$ cat config.mk
export PLATFORM = asap7
export DESIGN_NAME = exec_sequencer_flat
export DESIGN_NICKNAME = d
export VERILOG_FILES = /design/src/rtl/exec_sequencer_if.sv /design/src/rtl/exec_sequencer.sv /design/src/flat_wrapper.sv
export SDC_FILE = /design/constraint.sdc
export NUM_CORES = 1
export LEC_CHECK = 0
export BUFFER_PORTS_ARGS = -buffer_cell BUFx2_ASAP7_75t_R
export CAP_MARGIN = 25
export CORE_MARGIN = 2
export CORE_UTILIZATION = 48
export CORNER = BC
export CTS_CLUSTER_SIZE = 12
export DETAILED_ROUTE_END_ITERATION = 6
export GPL_TIMING_DRIVEN = 0
export HOLD_SLACK_MARGIN = 2.0
export PLACE_DENSITY_LB_ADDON = 0.2
export REMOVE_ABC_BUFFERS = 1
export SYNTH_ARGS = -nofsm -noshare
export SYNTH_HDL_FRONTEND = slang
export SYNTH_SLANG_ARGS = --single-unit
$ cat constraint.sdc
# times in ps, capacitances in fF
create_clock -name clk -period 175 [get_ports clk]
set_input_delay 17.5 -clock clk [delete_from_list [all_inputs] [get_ports clk]]
set_output_delay 17.5 -clock clk [all_outputs]
set_load 1 [all_outputs]
$ cat src/rtl/exec_sequencer_if.sv
// -----------------------------------------------------------------------------
// exec_sequencer_if
// Bundles the decoded-instruction inputs and the control strobes exchanged
// between the core top level and the execution sequencer.
//   master : core top level (drives run/decoded fields, consumes strobes)
//   slave  : exec_sequencer (consumes decoded fields, drives pc/strobes)
// Signals:
//   run      1 = execute continuously, 0 = stop at next instruction boundary
//   flag     decoded class (0 nop, 1 alu/branch, 2 move, 3 memory)
//   oper     decoded operation code
//   mem_op   decoded memory op (1 load, 2 store reg, 3 store imm)
//   intermed immediate field, low bits used as branch target
//   cmp_eq   reg_file[regA] == reg_file[regB]
//   pc       program counter to instr_mem
//   fetch_en, alu_en, opb_sel, we, mem_dsel, rf_we, rf_wsel, rf_wdst,
//   out_en, busy, illegal : control strobes / selects
// -----------------------------------------------------------------------------
interface exec_sequencer_if #(
  parameter int unsigned PC_W = 8
);
  logic            run;
  logic [1:0]      flag;
  logic [3:0]      oper;
  logic [1:0]      mem_op;
  logic [PC_W-1:0] intermed;
  logic            cmp_eq;

  logic [PC_W-1:0] pc;
  logic            fetch_en;
  logic            alu_en;
  logic            opb_sel;
  logic            we;
  logic            mem_dsel;
  logic            rf_we;
  logic [1:0]      rf_wsel;
  logic            rf_wdst;
  logic            out_en;
  logic            busy;
  logic            illegal;

  modport master (
    output run, flag, oper, mem_op, intermed, cmp_eq,
    input  pc, fetch_en, alu_en, opb_sel, we, mem_dsel,
           rf_we, rf_wsel, rf_wdst, out_en, busy, illegal
  );

  modport slave (
    input  run, flag, oper, mem_op, intermed, cmp_eq,
    output pc, fetch_en, alu_en, opb_sel, we, mem_dsel,
           rf_we, rf_wsel, rf_wdst, out_en, busy, illegal
  );
endinterface

$ cat src/rtl/exec_sequencer.sv
// -----------------------------------------------------------------------------
// exec_sequencer
// Multi-cycle control FSM for the 16-bit core. Owns the program counter and
// sequences fetch, decode wait, ALU execute, data-memory access and
// register-file writeback.
// Ports:
//   clk     system clock
//   rst_n   asynchronous active-low reset
//   seq_if  exec_sequencer_if.slave : decoded fields in, pc/strobes out
// Parameters:
//   PC_W     program counter width (pc wraps modulo 2^PC_W)
//   RESET_PC pc value loaded on reset
// Cycle cost, FETCH to next FETCH: nop/move/store/branch 4, ALU 5, load 6.
// -----------------------------------------------------------------------------
module exec_sequencer #(
  parameter int unsigned          PC_W     = 8,
  parameter logic [PC_W-1:0]      RESET_PC = '0
) (
  input  logic             clk,
  input  logic             rst_n,
  exec_sequencer_if.slave  seq_if
);

  typedef enum logic [2:0] {
    S_IDLE,
    S_FETCH,
    S_DECODE,
    S_EXEC,
    S_MEM,
    S_WB
  } state_e;

  state_e          state_q, state_d;
  logic            dec_wait_q, dec_wait_d;
  logic [PC_W-1:0] pc_q, pc_d;
  logic [PC_W-1:0] pc_inc;

  // Select values captured in EXEC and held through MEM/WB
  logic            opb_q, opb_d;
  logic            dsel_q, dsel_d;
  logic [1:0]      wsel_q, wsel_d;
  logic            wdst_q, wdst_d;

  // EXEC-state decode of the registered decoder fields
  logic            ex_alu, ex_opb, ex_we, ex_dsel, ex_rfwe, ex_wdst, ex_oen, ex_ill;
  logic [1:0]      ex_wsel;
  logic            ex_to_wb, ex_to_mem;
  logic [PC_W-1:0] ex_pc;

  // Output drivers
  logic            fetch_en_o, alu_en_o, opb_sel_o, we_o, mem_dsel_o;
  logic            rf_we_o, rf_wdst_o, out_en_o, busy_o, illegal_o;
  logic [1:0]      rf_wsel_o;

  assign pc_inc = pc_q + PC_W'(1);

  // ---------------------------------------------------------------------------
  // State register
  // ---------------------------------------------------------------------------
  always_ff @(posedge clk or negedge rst_n) begin
    if (!rst_n) begin
      state_q    <= S_IDLE;
      dec_wait_q <= 1'b0;
      pc_q       <= RESET_PC;
      opb_q      <= 1'b0;
      dsel_q     <= 1'b0;
      wsel_q     <= '0;
      wdst_q     <= 1'b0;
    end else begin
      state_q    <= state_d;
      dec_wait_q <= dec_wait_d;
      pc_q       <= pc_d;
      opb_q      <= opb_d;
      dsel_q     <= dsel_d;
      wsel_q     <= wsel_d;
      wdst_q     <= wdst_d;
    end
  end

  // ---------------------------------------------------------------------------
  // EXEC decode: what the current instruction does in its EXEC cycle
  // ---------------------------------------------------------------------------
  always_comb begin
    ex_alu    = 1'b0;
    ex_opb    = 1'b0;
    ex_we     = 1'b0;
    ex_dsel   = 1'b0;
    ex_rfwe   = 1'b0;
    ex_wsel   = 2'd0;
    ex_wdst   = 1'b0;
    ex_oen    = 1'b0;
    ex_ill    = 1'b0;
    ex_to_wb  = 1'b0;
    ex_to_mem = 1'b0;
    ex_pc     = pc_inc;
    unique case (seq_if.flag)
      2'd0: begin
        // nop: default pc+1
      end
      2'd1: begin
        unique case (seq_if.oper)
          4'h1, 4'h2, 4'h3, 4'h4, 4'h5: begin
            ex_alu   = 1'b1;
            ex_to_wb = 1'b1;
          end
          4'h6, 4'h7, 4'h8, 4'h9, 4'hB: begin
            ex_alu   = 1'b1;
            ex_opb   = 1'b1;
            ex_to_wb = 1'b1;
          end
          4'hA: begin
            ex_alu   = 1'b1;
            ex_wdst  = 1'b1;
            ex_to_wb = 1'b1;
          end
          4'hC: ex_pc = seq_if.cmp_eq ? seq_if.intermed : pc_inc;
          4'hD: ex_pc = seq_if.cmp_eq ? pc_inc : seq_if.intermed;
          4'hF: ex_pc = seq_if.intermed;
          default: ex_ill = 1'b1;   // 0 and E
        endcase
      end
      2'd2: begin
        unique case (seq_if.oper)
          4'h2: begin
            ex_rfwe = 1'b1;
            ex_wsel = 2'd1;
            ex_oen  = 1'b1;
          end
          4'h3: begin
            ex_rfwe = 1'b1;
            ex_wsel = 2'd2;
            ex_oen  = 1'b1;
          end
          default: ex_ill = 1'b1;
        endcase
      end
      2'd3: begin
        unique case (seq_if.mem_op)
          2'd1: begin
            ex_wsel   = 2'd3;
            ex_to_mem = 1'b1;
          end
          2'd2: ex_we = 1'b1;
          2'd3: begin
            ex_we   = 1'b1;
            ex_dsel = 1'b1;
          end
          default: ex_ill = 1'b1;
        endcase
      end
      default: ex_ill = 1'b1;
    endcase
  end

  // ---------------------------------------------------------------------------
  // Next-state logic
  // ---------------------------------------------------------------------------
  always_comb begin
    state_d    = state_q;
    dec_wait_d = 1'b0;
    pc_d       = pc_q;
    opb_d      = opb_q;
    dsel_d     = dsel_q;
    wsel_d     = wsel_q;
    wdst_d     = wdst_q;
    unique case (state_q)
      S_IDLE: begin
        if (seq_if.run) state_d = S_FETCH;
      end
      S_FETCH: begin
        state_d = S_DECODE;
        opb_d   = 1'b0;
        dsel_d  = 1'b0;
        wsel_d  = '0;
        wdst_d  = 1'b0;
      end
      S_DECODE: begin
        // Two cycles: instr_mem read latency, then the registered decoder.
        if (dec_wait_q) begin
          state_d = S_EXEC;
        end else begin
          dec_wait_d = 1'b1;
        end
      end
      S_EXEC: begin
        opb_d  = ex_opb;
        dsel_d = ex_dsel;
        wsel_d = ex_wsel;
        wdst_d = ex_wdst;
        if (ex_to_mem) begin
          state_d = S_MEM;
        end else if (ex_to_wb) begin
          state_d = S_WB;
        end else begin
          pc_d    = ex_pc;
          state_d = seq_if.run ? S_FETCH : S_IDLE;
        end
      end
      S_MEM: begin
        state_d = S_WB;
      end
      S_WB: begin
        pc_d    = pc_inc;
        state_d = seq_if.run ? S_FETCH : S_IDLE;
      end
      default: state_d = S_IDLE;
    endcase
  end

  // ---------------------------------------------------------------------------
  // Output logic (state-decoded; decoder fields are stable throughout EXEC)
  // ---------------------------------------------------------------------------
  always_comb begin
    fetch_en_o = 1'b0;
    alu_en_o   = 1'b0;
    opb_sel_o  = 1'b0;
    we_o       = 1'b0;
    mem_dsel_o = 1'b0;
    rf_we_o    = 1'b0;
    rf_wsel_o  = 2'd0;
    rf_wdst_o  = 1'b0;
    out_en_o   = 1'b0;
    illegal_o  = 1'b0;
    busy_o     = (state_q != S_IDLE);
    unique case (state_q)
      S_FETCH: fetch_en_o = 1'b1;
      S_EXEC: begin
        alu_en_o   = ex_alu;
        opb_sel_o  = ex_opb;
        we_o       = ex_we;
        mem_dsel_o = ex_dsel;
        rf_we_o    = ex_rfwe;
        rf_wsel_o  = ex_wsel;
        rf_wdst_o  = ex_wdst;
        out_en_o   = ex_oen;
        illegal_o  = ex_ill;
      end
      S_MEM: begin
        opb_sel_o  = opb_q;
        mem_dsel_o = dsel_q;
        rf_wsel_o  = wsel_q;
        rf_wdst_o  = wdst_q;
      end
      S_WB: begin
        rf_we_o    = 1'b1;
        out_en_o   = 1'b1;
        opb_sel_o  = opb_q;
        mem_dsel_o = dsel_q;
        rf_wsel_o  = wsel_q;
        rf_wdst_o  = wdst_q;
      end
      default: begin
      end
    endcase
  end

  assign seq_if.pc       = pc_q;
  assign seq_if.fetch_en = fetch_en_o;
  assign seq_if.alu_en   = alu_en_o;
  assign seq_if.opb_sel  = opb_sel_o;
  assign seq_if.we       = we_o;
  assign seq_if.mem_dsel = mem_dsel_o;
  assign seq_if.rf_we    = rf_we_o;
  assign seq_if.rf_wsel  = rf_wsel_o;
  assign seq_if.rf_wdst  = rf_wdst_o;
  assign seq_if.out_en   = out_en_o;
  assign seq_if.busy     = busy_o;
  assign seq_if.illegal  = illegal_o;

endmodule

$ cat src/flat_wrapper.sv
// flat-port wrapper written by rule: the top's interface ports become plain ports
module exec_sequencer_flat 
#(
  parameter int unsigned          PC_W     = 8,
  parameter logic [PC_W-1:0]      RESET_PC = '0
)
  (clk, rst_n, seq_if_run, seq_if_flag, seq_if_oper, seq_if_mem_op, seq_if_intermed, seq_if_cmp_eq, seq_if_pc, seq_if_fetch_en, seq_if_alu_en, seq_if_opb_sel, seq_if_we, seq_if_mem_dsel, seq_if_rf_we, seq_if_rf_wsel, seq_if_rf_wdst, seq_if_out_en, seq_if_busy, seq_if_illegal);
  exec_sequencer_if #(.PC_W(PC_W)) seq_if_i ();
  input  logic clk;
  input  logic rst_n;
  input wire logic [$bits(seq_if_i.run)-1:0] seq_if_run;
  input wire logic [$bits(seq_if_i.flag)-1:0] seq_if_flag;
  input wire logic [$bits(seq_if_i.oper)-1:0] seq_if_oper;
  input wire logic [$bits(seq_if_i.mem_op)-1:0] seq_if_mem_op;
  input wire logic [$bits(seq_if_i.intermed)-1:0] seq_if_intermed;
  input wire logic [$bits(seq_if_i.cmp_eq)-1:0] seq_if_cmp_eq;
  output wire logic [$bits(seq_if_i.pc)-1:0] seq_if_pc;
  output wire logic [$bits(seq_if_i.fetch_en)-1:0] seq_if_fetch_en;
  output wire logic [$bits(seq_if_i.alu_en)-1:0] seq_if_alu_en;
  output wire logic [$bits(seq_if_i.opb_sel)-1:0] seq_if_opb_sel;
  output wire logic [$bits(seq_if_i.we)-1:0] seq_if_we;
  output wire logic [$bits(seq_if_i.mem_dsel)-1:0] seq_if_mem_dsel;
  output wire logic [$bits(seq_if_i.rf_we)-1:0] seq_if_rf_we;
  output wire logic [$bits(seq_if_i.rf_wsel)-1:0] seq_if_rf_wsel;
  output wire logic [$bits(seq_if_i.rf_wdst)-1:0] seq_if_rf_wdst;
  output wire logic [$bits(seq_if_i.out_en)-1:0] seq_if_out_en;
  output wire logic [$bits(seq_if_i.busy)-1:0] seq_if_busy;
  output wire logic [$bits(seq_if_i.illegal)-1:0] seq_if_illegal;
  assign seq_if_i.run = seq_if_run;
  assign seq_if_i.flag = seq_if_flag;
  assign seq_if_i.oper = seq_if_oper;
  assign seq_if_i.mem_op = seq_if_mem_op;
  assign seq_if_i.intermed = seq_if_intermed;
  assign seq_if_i.cmp_eq = seq_if_cmp_eq;
  assign seq_if_pc = seq_if_i.pc;
  assign seq_if_fetch_en = seq_if_i.fetch_en;
  assign seq_if_alu_en = seq_if_i.alu_en;
  assign seq_if_opb_sel = seq_if_i.opb_sel;
  assign seq_if_we = seq_if_i.we;
  assign seq_if_mem_dsel = seq_if_i.mem_dsel;
  assign seq_if_rf_we = seq_if_i.rf_we;
  assign seq_if_rf_wsel = seq_if_i.rf_wsel;
  assign seq_if_rf_wdst = seq_if_i.rf_wdst;
  assign seq_if_out_en = seq_if_i.out_en;
  assign seq_if_busy = seq_if_i.busy;
  assign seq_if_illegal = seq_if_i.illegal;
  exec_sequencer #(.PC_W(PC_W), .RESET_PC(RESET_PC)) u_core (.clk(clk), .rst_n(rst_n), .seq_if(seq_if_i));
endmodule
$ cat asap7_excerpts/config.mk
# From asap7/config.mk (excerpt)
# The design's config.mk overrides what is set with ?=.
export DONT_USE_CELLS          = *x1p*_ASAP7* *xp*_ASAP7*
export DONT_USE_CELLS          += SDF* ICG*
export PLACE_DENSITY ?= 0.60
export MIN_ROUTING_LAYER       ?= M2
export MIN_CLK_ROUTING_LAYER   ?= M4
export MAX_ROUTING_LAYER       ?= M7
$ cat asap7_excerpts/tech.lef
# From asap7/lef/asap7_tech_1x_201209.lef (excerpt)
LAYER M2
  TYPE ROUTING ;
  DIRECTION HORIZONTAL ;
  WIDTH 0.018 ;
  PITCH 0.045 0.036 ;
END M2
LAYER M3
  TYPE ROUTING ;
  DIRECTION VERTICAL ;
  PITCH 0.036 ;
  WIDTH 0.018 ;
END M3
LAYER M4
  TYPE ROUTING ;
  DIRECTION HORIZONTAL ;
  PITCH 0.048 ;
  WIDTH 0.024 ;
END M4
LAYER M5
  TYPE ROUTING ;
  DIRECTION VERTICAL ;
  PITCH 0.048 ;
  WIDTH 0.024 ;
END M5
LAYER M6
  TYPE ROUTING ;
  DIRECTION HORIZONTAL ;
  PITCH 0.064 ;
  WIDTH 0.032 ;
END M6
LAYER M7
  TYPE ROUTING ;
  DIRECTION VERTICAL ;
  PITCH 0.064 ;
  WIDTH 0.032 ;
  TYPE ROUTING ;
  DIRECTION VERTICAL ;
END M7
# From asap7/lef/asap7sc7p5t_28_R_1x_220121a.lef (excerpt)
SITE asap7sc7p5t
  CLASS CORE ;
  SIZE 0.054 BY 0.270 ;
END asap7sc7p5t
$ cat asap7_excerpts/setRC.tcl
# From asap7/setRC.tcl (excerpt)
# kohm/um and fF/um, for estimates until the routed wires are extracted.
set_layer_rc -layer M2 -resistance 4.62311E-02 -capacitance 1.84542E-01
set_layer_rc -layer M3 -resistance 3.63251E-02 -capacitance 1.53955E-01
set_layer_rc -layer M4 -resistance 2.03083E-02 -capacitance 1.89434E-01
set_layer_rc -layer M5 -resistance 1.93005E-02 -capacitance 1.71593E-01
set_layer_rc -layer M6 -resistance 1.18619E-02 -capacitance 1.76146E-01
set_layer_rc -layer M7 -resistance 1.25311E-02 -capacitance 1.47030E-01
set_wire_rc -signal -resistance 3.23151E-02 -capacitance 1.73323E-01
set_wire_rc -clock -resistance 5.13971E-02 -capacitance 1.44549E-01
$ cat asap7_excerpts/cells.lib
/* An excerpt, not the whole library; the values are those that the flow read. Cells: for some kinds
   of gate, the type with the most instances after synthesis of the first run. It also covers part
   of the worst setup path after synthesis of the first run. Some of that path's arcs have their
   delay table, with only the index points near the path's slews and loads. Of an arc's conditions,
   only those that set its delay on the path are kept. Further tables are examples, with their first
   few index points only. All files have the units and conditions of the first. Other cells,
   attributes and tables are omitted. */
/* asap7/lib/NLDM/asap7sc7p5t_AO_RVT_FF_nldm_211120.lib.gz */
library (asap7sc7p5t_AO_RVT_FF_nldm_211120) {
  delay_model : table_lookup;
  capacitive_load_unit (1,ff);
  leakage_power_unit : "1pW";
  time_unit : "1ps";
  voltage_unit : "1V";
  input_threshold_pct_fall : 50;
  input_threshold_pct_rise : 50;
  nom_temperature : 0;
  nom_voltage : 0.77;
  output_threshold_pct_fall : 50;
  output_threshold_pct_rise : 50;
  slew_lower_threshold_pct_fall : 10;
  slew_lower_threshold_pct_rise : 10;
  slew_upper_threshold_pct_fall : 90;
  slew_upper_threshold_pct_rise : 90;
  operating_conditions (PVT_0P77V_0C) {
    process : 1;
    temperature : 0;
    voltage : 0.77;
  }
  lu_table_template (delay_template_7x7_x1) {
    variable_1 : input_net_transition;
    variable_2 : total_output_net_capacitance;
  }
  cell (AO21x1_ASAP7_75t_R) {
    area : 0.08748;
    leakage_power () {
      value : 82.0151;
    }
    pin (Y) {
      direction : output;
      function : "(A1 * A2) + (B)";
      max_capacitance : 46.08;
    }
    pin (A1) {
      direction : input;
      capacitance : 0.620008;
    }
    pin (A2) {
      direction : input;
      capacitance : 0.634173;
    }
    pin (B) {
      direction : input;
      capacitance : 0.634463;
    }
  }
  cell (AO221x2_ASAP7_75t_R) {
    area : 0.16038;
    pin (Y) {
      direction : output;
      function : "(A1 * A2) + (B1 * B2) + (C)";
      max_capacitance : 92.16;
      timing () {
        related_pin : "A2";
        timing_sense : positive_unate;
        timing_type : combinational;
        when : "(A1 * !B1 * !B2 * !C)";
        cell_rise (delay_template_7x7_x1) {
          index_1 ("10, 20");
          index_2 ("2.88, 5.76, 11.52");
          values ( \
            "27.5634, 32.3491, 40.7236", \
            "29.5339, 34.3122, 42.6713" \
          );
        }
      }
    }
    pin (A1) {
      direction : input;
      capacitance : 0.523944;
    }
    pin (A2) {
      direction : input;
      capacitance : 0.489429;
    }
    pin (B1) {
      direction : input;
      capacitance : 0.570629;
    }
    pin (B2) {
      direction : input;
      capacitance : 0.537131;
    }
    pin (C) {
      direction : input;
      capacitance : 0.533998;
    }
  }
  cell (AO22x2_ASAP7_75t_R) {
    area : 0.1458;
    pin (Y) {
      direction : output;
      function : "(A1 * A2) + (B1 * B2)";
      max_capacitance : 92.16;
      timing () {
        related_pin : "B1";
        timing_sense : positive_unate;
        timing_type : combinational;
        when : "(!A1 * A2 * B2)";
        cell_rise (delay_template_7x7_x1) {
          index_1 ("5, 10");
          index_2 ("1.44, 2.88");
          values ( \
            "15.7957, 18.4452", \
            "16.7206, 19.3644" \
          );
        }
      }
    }
    pin (A1) {
      direction : input;
      capacitance : 0.572704;
    }
    pin (A2) {
      direction : input;
      capacitance : 0.622443;
    }
    pin (B1) {
      direction : input;
      capacitance : 0.609381;
    }
    pin (B2) {
      direction : input;
      capacitance : 0.648766;
    }
  }
}
/* asap7/lib/NLDM/asap7sc7p5t_INVBUF_RVT_FF_nldm_220122.lib.gz */
library (asap7sc7p5t_INVBUF_RVT_FF_nldm_211120) {
  lu_table_template (delay_template_7x7_x1) {
    variable_1 : input_net_transition;
    variable_2 : total_output_net_capacitance;
  }
  cell (BUFx6f_ASAP7_75t_R) {
    area : 0.1458;
    pin (Y) {
      direction : output;
      function : "A";
      max_capacitance : 184.32;
      timing () {
        related_pin : "A";
        timing_sense : positive_unate;
        timing_type : combinational;
        cell_rise (delay_template_7x7_x1) {
          index_1 ("10, 20");
          index_2 ("5.76, 11.52");
          values ( \
            "14.4453, 17.3573", \
            "17.0001, 19.9247" \
          );
        }
        cell_fall (delay_template_7x7_x1) {
          index_1 ("10, 20");
          index_2 ("2.88, 5.76, 11.52");
          values ( \
            "13.3651, 14.9841, 17.745", \
            "16.4406, 18.0847, 20.795" \
          );
        }
      }
    }
    pin (A) {
      direction : input;
      capacitance : 1.33316;
    }
  }
  cell (INVx1_ASAP7_75t_R) {
    area : 0.04374;
    leakage_power () {
      value : 32.6162;
    }
    pin (Y) {
      direction : output;
      function : "!A";
      max_capacitance : 46.08;
    }
    pin (A) {
      direction : input;
      capacitance : 0.683716;
    }
  }
  cell (INVx2_ASAP7_75t_R) {
    area : 0.05832;
    pin (Y) {
      direction : output;
      function : "!A";
      max_capacitance : 92.16;
      timing () {
        related_pin : "A";
        timing_sense : negative_unate;
        timing_type : combinational;
        cell_rise (delay_template_7x7_x1) {
          index_1 ("5, 10");
          index_2 ("2.88, 5.76");
          values ( \
            "6.83512, 10.7036", \
            "8.52927, 12.3304" \
          );
        }
      }
    }
    pin (A) {
      direction : input;
      capacitance : 1.32045;
    }
  }
}
/* asap7/lib/NLDM/asap7sc7p5t_SIMPLE_RVT_FF_nldm_211120.lib.gz */
library (asap7sc7p5t_SIMPLE_RVT_FF_nldm_250407) {
  lu_table_template (delay_template_7x7) {
    variable_1 : input_net_transition;
    variable_2 : total_output_net_capacitance;
  }
  cell (AND3x1_ASAP7_75t_R) {
    area : 0.08748;
    cell_leakage_power : 64.4823;
    leakage_power () {
      value : 64.4823;
    }
    pin (Y) {
      direction : output;
      function : "(A * B * C)";
      max_capacitance : 46.08;
      timing () {
        related_pin : "C";
        timing_sense : positive_unate;
        timing_type : combinational;
        cell_rise (delay_template_7x7) {
          index_1 ("10, 20");
          index_2 ("0.72, 1.44, 2.88");
          values ( \
            "17.804, 20.4043, 24.8589", \
            "19.0026, 21.6116, 26.0782" \
          );
        }
      }
    }
    pin (A) {
      direction : input;
      capacitance : 0.653322;
    }
    pin (B) {
      direction : input;
      capacitance : 0.612447;
    }
    pin (C) {
      direction : input;
      capacitance : 0.645417;
    }
  }
  cell (OR3x1_ASAP7_75t_R) {
    area : 0.08748;
    cell_leakage_power : 72.8067;
    leakage_power () {
      value : 72.8067;
    }
    pin (Y) {
      direction : output;
      function : "(A) + (B) + (C)";
      max_capacitance : 46.08;
    }
    pin (A) {
      direction : input;
      capacitance : 0.653695;
    }
    pin (B) {
      direction : input;
      capacitance : 0.613187;
    }
    pin (C) {
      direction : input;
      capacitance : 0.646268;
    }
  }
}
/* asap7/lib/NLDM/asap7sc7p5t_SEQ_RVT_FF_nldm_220123.lib */
library (asap7sc7p5t_SEQ_RVT_FF_nldm_220123) {
  lu_table_template (delay_template_7x7) {
    variable_1 : input_net_transition;
    variable_2 : total_output_net_capacitance;
  }
  power_lut_template (passive_power_template_7x1) {
    variable_1 : input_transition_time;
  }
  cell (DFFASRHQNx1_ASAP7_75t_R) {
    area : 0.37908;
    leakage_power () {
      value : 190.671;
    }
    pin (QN) {
      direction : output;
      function : "IQN";
      max_capacitance : 46.08;
      timing () {
        related_pin : "CLK";
        timing_sense : non_unate;
        timing_type : rising_edge;
        cell_fall (delay_template_7x7) {
          index_1 ("5, 10");
          index_2 ("0.72, 1.44, 2.88");
          values ( \
            "36.5224, 40.4407, 46.7566", \
            "38.0546, 41.9779, 48.2945" \
          );
        }
      }
    }
    pin (CLK) {
      direction : input;
      capacitance : 0.503152;
      internal_power () {
        when : "(!D * !RESETN * !SETN * !QN)";
        rise_power (passive_power_template_7x1) {
          index_1 ("5, 10");
          values ( \
            "0.3345, 0.32966" \
          );
        }
      }
    }
    pin (D) {
      direction : input;
      capacitance : 0.623429;
    }
    pin (RESETN) {
      direction : input;
      capacitance : 0.802909;
    }
    pin (SETN) {
      direction : input;
      capacitance : 1.16446;
    }
    ff (IQN,IQNN) {
      clear : "!SETN";
      clocked_on : "CLK";
      next_state : "!D";
      preset : "!RESETN";
    }
  }
}
* Use of the excerpt's cells after synthesis of the first run
** Cells by type
- INVx1 :: number 23, area of all instances 1.006 um2
- AO21x1 :: number 22, area of all instances 1.925 um2
- DFFASRHQNx1 :: number 17, area of all instances 6.444 um2
- AND3x1 :: number 9, area of all instances 0.787 um2
- OR3x1 :: number 8, area of all instances 0.700 um2
- BUFx6f :: number 3, area of all instances 0.437 um2
- AO221x2 :: number 1, area of all instances 0.160 um2
- AO22x2 :: number 1, area of all instances 0.146 um2
- INVx2 :: number 1, area of all instances 0.058 um2
- other types (22) :: number 61, area of all instances 6.532 um2
- all cells :: number 146, area of all instances 18.196 um2

* Cell delays on the worst setup path before layout of the first run
OpenSTA, ideal clock, no wires.
** Launch
- Path kind :: register to register
- Clock arrival at the launching flip-flop :: 0.0 ps
** Arc by arc
- DFFASRHQNx1 :: pins CLK->QN, transitions rise->fall, input slew 0.0 ps, fanout 1, load capacitance 1.33 fF, cell delay 38.3 ps
- BUFx6f :: pins A->Y, transitions fall->fall, input slew 18.3 ps, fanout 8, load capacitance 6.06 fF, cell delay 17.7 ps
- INVx2 :: pins A->Y, transitions fall->rise, input slew 8.8 ps, fanout 6, load capacitance 4.52 fF, cell delay 10.3 ps
- AND2x2 :: pins B->Y, transitions rise->rise, input slew 15.3 ps, fanout 6, load capacitance 3.88 fF, cell delay 21.4 ps
- AO221x2 :: pins A2->Y, transitions rise->rise, input slew 16.0 ps, fanout 5, load capacitance 3.78 fF, cell delay 30.2 ps
- BUFx6f :: pins A->Y, transitions rise->rise, input slew 18.1 ps, fanout 10, load capacitance 6.75 fF, cell delay 17.0 ps
- AND3x1 :: pins C->Y, transitions rise->rise, input slew 10.4 ps, fanout 1, load capacitance 0.63 fF, cell delay 17.5 ps
- AO21x1 :: pins B->Y, transitions rise->rise, input slew 9.1 ps, fanout 1, load capacitance 0.61 fF, cell delay 11.2 ps
- AO22x2 :: pins B1->Y, transitions rise->rise, input slew 8.4 ps, fanout 1, load capacitance 0.62 fF, cell delay 14.9 ps
** At the end point
- Arrival time :: 178.7 ps
- Required time :: 160.3 ps
- Setup slack :: -18.4 ps

==> reports/results.txt, run 1 <==
The run finished, with violations left. The final reports fail on setup timing. The relative contribution of sequential cells to total power was 0.267; the share of the cycle needed by the critical path after routing was 1.23. The top cell types in the final layout, fill and taps aside, are 35 x BUFx2, 31 x BUFx3, 22 x AO21x1. Total leakage power: 16.5 nW. The clock input transition at the sequential cells of the worst setup and hold paths is 23 ps, and the iteration count of the initial detailed-routing pass is 4.

The final layout contains routed wiring with a total length of 525 um. In the routed design, unresolved DRC markers number 0. Setup repair after global routing could not meet its margin everywhere.

Across all layers, the routed design uses 1,787 vias. During placement, the flow inserted port buffers numbering 39. The synthesized area divided by synthesized cell count was 0.125 um^2; the arrival time of data at the critical path endpoint was 198 ps. Across the VDD grid, the largest voltage drop is 7.04 mV. For the number of global-route vias before repair, the log shows 1,674. The share of layout cells above drive strength 1 came out at 0.453.

The logs give 0.0596 for the total global-route track usage and 0.354 for the share of synthesized area occupied by flip-flops and latches. The run gives 31 as the number of distinct library cells after synthesis. For the netlist area before placement, the log shows 18.2 um^2. For this design the total switching power over the nets is 343 uW.

The power share of the combinational group is 0.642. The tools report the CTS buffer count as 3. The tools report the count of final hold-check violations as 0. The residual antenna-violating net count after detailed routing was 0. The standard cell core area is 36.2 um^2. The I/O pin count came out at 40. The run gives 67 as the iteration-0 DRC count of the detailed router. Compared with the post-synthesis result, the final layout area differs by 45.6%.

The x dimension of the die came out at 10.2 um. Along the worst path, the maximum fanout reaches 3. The tools report the HPWL after detailed placement as 352 um.

The most instantiated flip-flop cell in the synthesis netlist was DFFASRHQNx1. At the worst endpoint, the required time is 158 ps. The power share of the clock group came out at 0.091. TritonCTS built the clock tree. Synthesis inferred 17 register bits. The total overflow left after global routing is 0. The area of the die was 103 um^2.

The cell chosen for the clock root was BUFx2. The run gives 17 as the setup-violating endpoint count in the final report. The tools report the remaining max-slew budget at the tightest pin as 0.821.

The total number of H-tree levels is 1, and the post-layout net count is 253. The run gives -451 ps as the setup total negative slack. The global-route wire length before repair is 796 um. The floorplan has 22 rows. The minimum setup slack in the final design is -40.0 ps, and the antenna diode instance count is 0.

The number of vias per cell after detailed routing was 6.47. The die extent in y was 10.2 um. Critical path startpoint category: a flop.

Subtracting the final worst setup slack from the clock period gives 215 ps. The switching fraction of total power works out to 0.395. For the pin with the worst max-slew slack, the measured transition is 57.3 ps. The max-cap violation count was 0. The class of the tightest hold or removal check is input port to flop.

The share of flip-flops with an asynchronous set or reset after synthesis was 1.00; the initial core utilization was 0.502. Routability-driven placement finished with a final weighted congestion of 0.509. The power per cell area is 32,800 mW/mm^2, and the total number of yosys warnings is 1. Between clock sinks in the finished design, the worst skew comes to 3.07 ps. The library cell used most frequently in the layout, excluding fill and tap cells, is BUFx2. STA classifies the critical path endpoint as an output pin. The average detailed-routed wire length per instance works out to 1.90 um. For the worst-skew pair, the clock arrives at the later sink with an insertion delay of 34 ps. Entering global routing, the biggest net connects 18 pins. The internal power of the cells totals 526 uW. For the CTS sink count, the log shows 17.

The number of cells produced by synthesis came out at 146. The setup path with the least slack is of type flop to output pin. Number of pins exceeding their max-slew limit in the final report: 0.

The clock passes through at most 2 buffers. The completed layout was analyzed and its total power is 869 uW. For this run, the top clock speed supported by timing is 4650 MHz.
[layer usage]
metal  vias up  global-route usage  wire length (um)
M7           -                   0                 0
M6           2                   0                 0
M5           2              0.0231                24
M4          23              0.0244                64
M3         144               0.124               261
M2         939               0.119               174
M1         677                   -                 -
[logic make-up after synthesis]
group / after synthesis / synth area share
buf+inv: 28 / 0.0865
other cells: 1 / 0.00240
simple gates: 52 / 0.269
flops: 17 / 0.354
compound gates: 47 / 0.279
xor+xnor: 1 / 0.00881
[cells in the mapped netlist, types with 2 or more instances]
master,number,area [um^2]
AND4x1,5,0.510
AO221x1,2,0.292
OA211x2,4,0.467
NOR2x1,6,0.525
AND2x2,6,0.525
OR3x1,8,0.700
AND3x1,9,0.787
BUFx6f,3,0.437
AO22x1,3,0.394
OAI21x1,6,0.700
DFFASRHQNx1,17,6.44
OA21x2,4,0.408
AND4x2,2,0.233
OR4x1,5,0.510
AO21x1,22,1.92
INVx1,23,1.01
NAND2x1,7,0.612
[final cells by class]
cell class	instances	area, um^2
Tie cell	17	0.744
Clock buffer	4	0.292
Fill cell	186	9.75
Timing Repair Buffer	68	5.82
Multi-Input combinational cell	102	10.8
Sequential cell	17	6.44
Inverter	24	1.09
Tap cell	44	1.28
[final timing paths]
kind,end,slack (ps),cells past startpoint,from
setup reg to reg,u_core.seq_if.pc[0]$_DFFE_PN0P_,-24,7,u_core.state_q[0]$_DFFE_PN0P_
min in group asynchronous,u_core.dec_wait_q$_DFF_PN0_,10,3,rst_n
hold / removal,u_core.seq_if.pc[2]$_DFFE_PN0P_,7,3,seq_if_intermed[2]
max in group asynchronous,u_core.seq_if.pc[0]$_DFFE_PN0P_,151,3,rst_n
hold reg to reg,u_core.dec_wait_q$_DFF_PN0_,41,1,u_core.dec_wait_q$_DFF_PN0_
setup / recovery,seq_if_rf_wsel[0],-40,6,u_core.state_q[0]$_DFFE_PN0P_
[through the flow]
step	std cells	utilization	hold slack [ps]	worst slack (ps)	cell area, um^2
floorplan	158	-	0.597	-28.1	18.4
global placement	241	0.621	24.9	-41.4	22.5
detailed placement	241	0.621	25.1	-42.6	22.5
CTS	269	0.705	4.13	-37.2	25.5
global route	276	0.731	6.47	-44.5	26.5
finish	276	0.731	7.19	-40.0	26.5
[worst max-delay path, cell delays in order, from the launching register on]
cell	delay [ps]
DFFASRHQNx1	47
BUFx3	17
OR3x2	25
OR4x1	30
OA21x2	23
OAI21x1	6
BUFx3	14
[flip-flops by register name (all words and copies together), names as in the netlist]
| register | cells |
|---|---|
| u_core.dsel_q | 1 |
| u_core.opb_q | 1 |
| u_core.dec_wait_q | 1 |
| u_core.wdst_q | 1 |
| u_core.wsel_q | 2 |
| u_core.seq_if.pc | 8 |
| u_core.state_q | 3 |
[power by group through the flow]
stage / Sequential (mW) / Combinational [mW] / Clock [mW]
2_1_floorplan: 0.250 / 0.283 / 0
3_3_place_gp: 0.256 / 0.372 / 0
3_5_place_dp: 0.259 / 0.377 / 0
4_1_cts: 0.231 / 0.518 / 0.0774
5_1_grt: 0.234 / 0.579 / 0.0844
6_report: 0.232 / 0.558 / 0.0791
[what timing repair did]
item,in CTS,in global routing
gates resized for setup,20,9
setup buffers,20,6
endpoints found under the hold margin,17,1
cloned,2,0
hold buffers,2,1
pin swaps,16,10
setup endpoints to repair,25,20
Note: power is estimated with default switching activity, not from simulation.
==> inputs of run 2 (changes only) <==
--- a/config.mk
+++ b/config.mk
@@ -5,17 +5,18 @@
 export SDC_FILE = /design/constraint.sdc
 export NUM_CORES = 1
 export LEC_CHECK = 0
-export BUFFER_PORTS_ARGS = -buffer_cell BUFx2_ASAP7_75t_R
 export CAP_MARGIN = 25
 export CORE_MARGIN = 2
-export CORE_UTILIZATION = 48
+export CORE_UTILIZATION = 50
 export CORNER = BC
 export CTS_CLUSTER_SIZE = 12
 export DETAILED_ROUTE_END_ITERATION = 6
+export DONT_BUFFER_PORTS = 1
 export GPL_TIMING_DRIVEN = 0
 export HOLD_SLACK_MARGIN = 2.0
 export PLACE_DENSITY_LB_ADDON = 0.2
 export REMOVE_ABC_BUFFERS = 1
+export SKIP_CTS_REPAIR_TIMING = 1
 export SYNTH_ARGS = -nofsm -noshare
 export SYNTH_HDL_FRONTEND = slang
 export SYNTH_SLANG_ARGS = --single-unit
==> run 2 against run 1 <==
Against the previous run: the run still ends with setup timing unresolved; combinational power shrank 16%; critical path depth decreased by 1; global-route usage shrank 0.98 points; routed wire length fell by 5.9%; worst hold slack got worse by 2.4 ps; die area shrank 2.4%; power decreased by 4.7%; design area fell by 10%; clock skew increased by 0.84 ps; sequential power grew 6%; critical path type unchanged.
==> reports/results.txt, run 2 (synthesis results as in run 1) <==
Setup repair after global routing could not meet its margin everywhere. In this run the critical register-to-register path is captured at u_core.seq_if.pc[0]$_DFFE_PN0P_. The total global-route track usage came out at 0.0499 (-0.00977).

For the CTS sink count, the log shows 17 (unchanged). The average detailed-routed wire length per instance is 2.04 um (+7.3%), and the share of layout cells above drive strength 1 is 0.360 (-0.0926). Arrival time of data at the critical path endpoint: 203 ps (+5 ps).

The tools report the standard cell core area as 33.7 um^2 (-7.1%). Placed instance count: 200 (-17%). Max-cap violation count: 0 (unchanged). The library cell used most frequently in the layout, excluding fill and tap cells, is AO21x1. The total leakage power was 13.8 nW (-16%); the final weighted congestion of routability-driven global placement was 0.545 (+7.2%). The logic depth of the worst register-to-register path came out at 7 (unchanged). The count of final hold-check violations is 0 (unchanged), and the total of buffers placed on input and output ports is 0 (-100%). Cell chosen for the clock root: BUFx2.

The logs give 34 ps (about the same) for the latest clock arrival within the worst-skew pair and 0 (unchanged) for the antenna diode instance count. The post-layout net count was 221 (-13%); the maximum net fanout on the critical path was 4 (+1). The tools report the remaining design rule violation count as 0 (unchanged).

The critical path startpoint category is a flop. For the residual antenna-violating net count after detailed routing, the log shows 0 (unchanged). Minimum setup slack in the final design: -45.2 ps (-5.17 ps). The tools report the total wire length as 494 um (-5.9%).

Detailed-routing wirelength on M2: 151 um (-13%). The run gives 0 (unchanged) as the number of pins exceeding their max-slew limit in the final report. The clock input transition at the sequential cells of the worst setup and hold paths was 27 ps (+4 ps). For the initial core utilization, the log shows 0.540 (+0.0382). The top cell types in the final layout, fill and taps aside, are 22 x AO21x1, 21 x INVx1, 19 x BUFx2. The checks that failed: setup timing.

Compared with the post-synthesis result, the final layout area differs by 30.5%. The number of global-route vias before repair was 1,346 (-20%); the maximum ir drop on the vdd rail was 9.88 mV (+40%). For the required arrival time at the worst endpoint, the log shows 158 ps (about the same). The worst hold path belongs to the class input port to flop.

The logs give -35 ps (-11 ps) for the slack of the worst reg-to-reg path and 342 um (-2.9%) for the HPWL after detailed placement. The total length of routed M3 wires was 242 um (-7.3%). The routed length on M4 was 74 um (+16%). The tools report the global-route wire length before repair as 651 um (-18%). The number of flip-flops under the largest register name was 8 (unchanged); the setup-violating endpoint count in the final report was 20 (+3). The iteration count of the initial detailed-routing pass came out at 4 (unchanged).

The worst hold path terminates at u_core.dsel_q$_DFFE_PN0P_. The run gives 4.80 ps (-2.40 ps) as the worst hold slack after final layout. The maximum clock skew at final layout is 3.91 ps (+0.842 ps), and the buffer levels on the longest clock path is 2 (unchanged).

Number of core rows: 21 (-4.5%). Critical path start-end classification: flop to output pin. The worst hold path begins at seq_if_mem_op[0]. For the highest attainable clock frequency, the log shows 4540 MHz (-2.3%). The remaining max-slew budget at the tightest pin came out at 0.819 (-0.00241). The worst flop-to-flop path startpoint was u_core.state_q[0]$_DFFE_PN0P_. The worst setup path is captured at an output pin.

The worst-margin pin slew is 58.0 ps (+0.772 ps), and the number of vias per cell after detailed routing is 6.92 (+6.8%). Cell depth of the worst hold path: 3 (unchanged). The largest net degree at the start of global routing is 18 (unchanged), and the iteration-0 DRC count of the detailed router is 32 (-52%). The tools report the I/O pin count as 40 (unchanged). For the sum of overflow across all layers after global routing, the log shows 0 (unchanged).

The area of the die was 101 um^2 (-2.4%); the time the worst path needs with I/O delays and setup was 220 ps (+5.17 ps). The share of the cycle needed by the critical path after routing works out to 1.26 (+0.0295). The CTS buffer count came out at 3 (unchanged). The number of standard cells in the final layout excluding fillers is 242 (-12%).

The x dimension of the die was 10.0 um (-1.2%). The run gives 1,674 (-6.3%) as the total vias in the final route. Total number of H-tree levels: 1 (unchanged).

TritonCTS built the clock tree. The die extent in y works out to 10.0 um (-1.2%). The run finished, with violations left. The power per cell area works out to 34,900 mW/mm^2 (+6.3%).
-- run 2: cell type report --
class,instances,area (um^2)
clock buffer,4,0.452
fill,179,9.93
tie,17,0.744
tap,42,1.22
timing repair buffer,37,3.18
inverter,24,1.09
multi-input combinational,101,10.6
sequential,17,6.44
-- run 2: how the worst max path moves through the flow --
stage | startpoint | to | slack (ps) | cells past startpoint
after floorplan | u_core.state_q[2]$_DFFE_PN0P_ | u_core.seq_if.pc[3]$_DFFE_PN0P_ | -28 | 6
after global placement | u_core.state_q[2]$_DFFE_PN0P_ | u_core.seq_if.pc[3]$_DFFE_PN0P_ | -41 | 6
after detailed placement | u_core.state_q[2]$_DFFE_PN0P_ | u_core.seq_if.pc[3]$_DFFE_PN0P_ | -42 | 6
after CTS | u_core.state_q[0]$_DFFE_PN0P_ | seq_if_mem_dsel | -66 | 5
after global routing | u_core.state_q[0]$_DFFE_PN0P_ | seq_if_rf_wsel[1] | -51 | 5
final | u_core.state_q[0]$_DFFE_PN0P_ | seq_if_rf_wsel[1] | -45 | 5
-- run 2: critical path, stage by stage, from the launching register on --
cell         delay, ps
DFFASRHQNx1         56
BUFx3               21
OR3x2               26
OR4x1               35
OAI21x1             15
AO21x1              15
-- run 2: metal layers --
| layer | track usage | vias to the layer above | part of all wire |
|---|---|---|---|
| M1 | - | 612 | - |
| M2 | 0.0948 | 885 | 0.31 |
| M3 | 0.0968 | 151 | 0.49 |
| M4 | 0.0344 | 26 | 0.15 |
| M5 | 0.0192 | 0 | 0.051 |
| M6 | 0 | 0 | 0 |
| M7 | 0 | - | 0 |
-- run 2: where the power goes --
group          leakage, nW  internal, mW  switching (mW)
Sequential            1.85         0.193          0.0521
Clock                0.359        0.0617          0.0500
Combinational         11.6         0.255           0.216
-- run 2: stage by stage --
stage / util / cell area, um^2 / worst slack [ps] / setup TNS, ps / power (mW)
after detailed placement: 0.582 / 19.6 / -41.8 / -443 / 0.571
final: 0.705 / 23.8 / -45.2 / -503 / 0.828
after CTS: 0.596 / 20.1 / -65.8 / -846 / 0.679
after global routing: 0.705 / 23.8 / -50.5 / -599 / 0.852
after floorplan: - / 18.4 / -28.1 / -218 / 0.533
after global placement: 0.582 / 19.6 / -41.0 / -427 / 0.564
==> inputs of run 3 (changes only) <==
--- a/config.mk
+++ b/config.mk
@@ -6,8 +6,10 @@
 export NUM_CORES = 1
 export LEC_CHECK = 0
 export CAP_MARGIN = 25
+export CELL_PAD_IN_SITES_DETAIL_PLACEMENT = 0
+export CELL_PAD_IN_SITES_GLOBAL_PLACEMENT = 1
 export CORE_MARGIN = 2
-export CORE_UTILIZATION = 50
+export CORE_UTILIZATION = 47
 export CORNER = BC
 export CTS_CLUSTER_SIZE = 12
 export DETAILED_ROUTE_END_ITERATION = 6
==> constraint.sdc (replaced) <==
# times in ps, capacitances in fF
create_clock -name clk -period 232 [get_ports clk]
set_input_delay 23.2 -clock clk [delete_from_list [all_inputs] [get_ports clk]]
set_output_delay 23.2 -clock clk [all_outputs]
set_load 1 [all_outputs]
==> run 3 against run 2 <==
Against the previous run: the flow now finishes without violations; core utilization fell by 11 points; first-iteration DRC count increased by 100%; combinational power down 39%; register-to-register slack improved by 56 ps; non-clock buffer count fell by 15; critical path depth is the same; count of clock-buffer cells in the layout unchanged; sequential share of layout area increased by 2.5 points; critical path type unchanged; critical endpoint unchanged.
==> reports/results.txt, run 3 (synthesis results as in run 1) <==
The maximum ir drop on the vdd rail is 5.26 mV (-47%). The setup-violating endpoint count in the final report was 0 (-100%); the number of global-route vias before repair was 1,324 (-1.6%). HPWL after detailed placement: 339 um (-0.94%). Subtracting the final worst setup slack from the clock period gives 229 ps.

The maximum net fanout on the critical path came out at 5 (+1). CTS placed an instance of BUFx2 at the clock tree root. The worst-margin pin slew works out to 92.6 ps (+34.6 ps). The fraction of the core area covered by cells at the end of the flow is 0.596 (-0.110). The post-layout net count was 205 (-7.2%); the number of fill cells in the layout was 216 (+21%).

The number of core rows was 22 (+4.8%); the slack of the worst reg-to-reg path was 21 ps (+56 ps). For the total wire length, the log shows 439 um (-11%). Buffer levels on the longest clock path: 2 (unchanged).

The flow ran to the end, and the final reports show no timing, DRC or antenna violations. Largest net degree at the start of global routing: 18 (unchanged). In the layout the commonest cells are 22 x AO21x1, 21 x INVx1, 17 x DFFASRHQNx1, 17 x TIEHIx1, 14 x BUFx2. The clock input transition at the sequential cells of the worst setup and hold paths is 23 ps (-4 ps), and the total leakage power is 11.8 nW (-14%). The library cell used most frequently in the layout, excluding fill and tap cells, is AO21x1. The share of the cycle needed by the critical path after routing came out at 0.987. The run gives 1 (unchanged) as the total number of H-tree levels. Setup repair after global routing could not meet its margin everywhere. The tools report the CTS buffer count as 3 (unchanged). The number of pins exceeding their max-slew limit in the final report was 0 (unchanged); the final weighted congestion of routability-driven global placement was 0.525 (-3.8%). The tools report the global-route track usage on M2 as 0.0899 (-0.00488). The count of final hold-check violations was 0 (unchanged). The startpoint identified for the worst register-to-register timing path is u_core.state_q[2]$_DFFE_PN0P_. Critical path start-end classification: flop to output pin. The share of layout cells above drive strength 1 came out at 0.288 (-0.0720). Residual antenna-violating net count after detailed routing: 0 (unchanged). Latest clock arrival within the worst-skew pair: 33 ps (about the same). The highest attainable clock frequency is 4370 MHz.

The sum of overflow across all layers after global routing is 0 (unchanged). The logs give 1,530 (-8.6%) for the total vias in the final route and 4 (unchanged) for the iteration count of the initial detailed-routing pass. TritonCTS built the clock tree.

For the required arrival time at the worst endpoint, the log shows 209 ps (+51 ps). The total of buffers placed on input and output ports was 0 (unchanged). The arrival time of data at the critical path endpoint was 206 ps (+3 ps). The die extent in y works out to 10.2 um (+1.9%).

M3 is the most crowded layer. The x dimension of the die is 10.2 um (+1.9%). The overall power consumption is 531 uW (-36%), and the total global-route track usage is 0.0481 (-0.00173).

The logs give 21.8 um^2 (-8.3%) for the post-route cell area and 36.6 um^2 (+8.6%) for the standard cell core area. The tools report the max-cap violation count as 0 (unchanged). The run gives 0.711 (-0.108) as the remaining max-slew budget at the tightest pin. The tools report the kind of end point of the critical path as an output pin. The tools report the global routing usage on M4 as 0.0318 (-0.00262). The critical path ends at seq_if_rf_wsel[1]. The power per cell area was 24,400 mW/mm^2 (-30%); the iteration-0 DRC count of the detailed router was 65 (+100%). The tools report the maximum clock skew at final layout as 3.05 ps (-0.865 ps). The worst register-to-register path ends at u_core.seq_if.pc[3]$_DFFE_PN0P_. Critical path startpoint category: a flop. The remaining design rule violation count is 0 (unchanged). The min-delay analysis places its worst path in the category input port to flop. For the instance area at placement, the log shows 19.7 um^2 (+0.30%). The logs give 104 um^2 (+3.8%) for the area of the die and 0.0923 (-0.00447) for the fraction of M3 tracks used by global routing. CTS sink count: 17 (unchanged). The I/O pin count was 40 (unchanged). The initial core utilization is 0.498 (-0.0427), and the logic depth of the worst register-to-register path is 6 (-1). The antenna diode instance count is 0 (unchanged), and the number of flip-flops under the largest register name is 8 (unchanged). Number of vias per cell after detailed routing: 6.71 (-3.0%). The average detailed-routed wire length per instance came out at 1.93 um (-5.7%). The most critical setup path has its startpoint at u_core.state_q[1]$_DFFE_PN0P_. The area growth from synthesis to layout is 19.7%.

The global-route wire length before repair is 631 um (-3.1%).
run 3: changes by cell type in the layout (fill, tap and decap cells not counted), moves of 2 or more:
cell / delta
BUFx3: -6
BUFx2: -5
AND2x4: -2
AND2x2: +2
BUFx6f: -3
run 3: layer usage:
layer	vias up	routed length, um
M4	29	64
M1	576	-
M5	0	35
M3	122	200
M7	-	0
M2	803	140
M6	0	0
run 3: how the worst min path moves through the flow:
| stage | from | to | slack [ps] | cells past startpoint |
|---|---|---|---|---|
| after global routing | seq_if_intermed[4] | u_core.seq_if.pc[4]$_DFFE_PN0P_ | 2 | 2 |
| final | seq_if_intermed[7] | u_core.seq_if.pc[7]$_DFFE_PN0P_ | 3 | 2 |
| after detailed placement | rst_n | u_core.seq_if.pc[7]$_DFFE_PN0P_ | 7 | 0 |
| after CTS | rst_n | u_core.state_q[1]$_DFFE_PN0P_ | -31 | 0 |
| after floorplan | rst_n | u_core.dec_wait_q$_DFF_PN0_ | 6 | 0 |
| after global placement | rst_n | u_core.seq_if.pc[6]$_DFFE_PN0P_ | 7 | 0 |
run 3: power breakdown:
| group | internal [mW] | switching (mW) | leakage, nW | total (mW) |
|---|---|---|---|---|
| clock | 0.0231 | 0.0350 | 0.174 | 0.0581 |
| sequential | 0.146 | 0.0425 | 1.85 | 0.188 |
| combinational | 0.146 | 0.139 | 9.81 | 0.285 |
run 3: layout make-up:
class / count / area, um^2 / area share
repair buffers: 22 / 1.78 / 0.0817
tie cells: 17 / 0.744 / 0.0341
multi-input cells: 100 / 10.1 / 0.466
well taps: 44 / 1.28 / 0.0589
inverters: 24 / 1.09 / 0.0502
clock buffers: 4 / 0.292 / 0.0134
flip-flops and latches: 17 / 6.44 / 0.296
run 3: worst max-delay path, stage by stage (launching register included):
cell	delay, ps
DFFASRHQNx1	58
BUFx3	21
OR3x2	28
OR4x1	35
OAI21x1	14
AO21x1	15
run 3: stage by stage:
step	setup slack [ps]	std cells	hold WS, ps	TNS, ps
after floorplan	28.9	158	6.30	0
after global placement	16.7	202	6.98	0
after detailed placement	14.1	202	7.04	0
after CTS	-14.5	206	-31.3	-31.1
after global routing	-3.85	228	2.15	-6.79
final	3.01	228	3.16	0
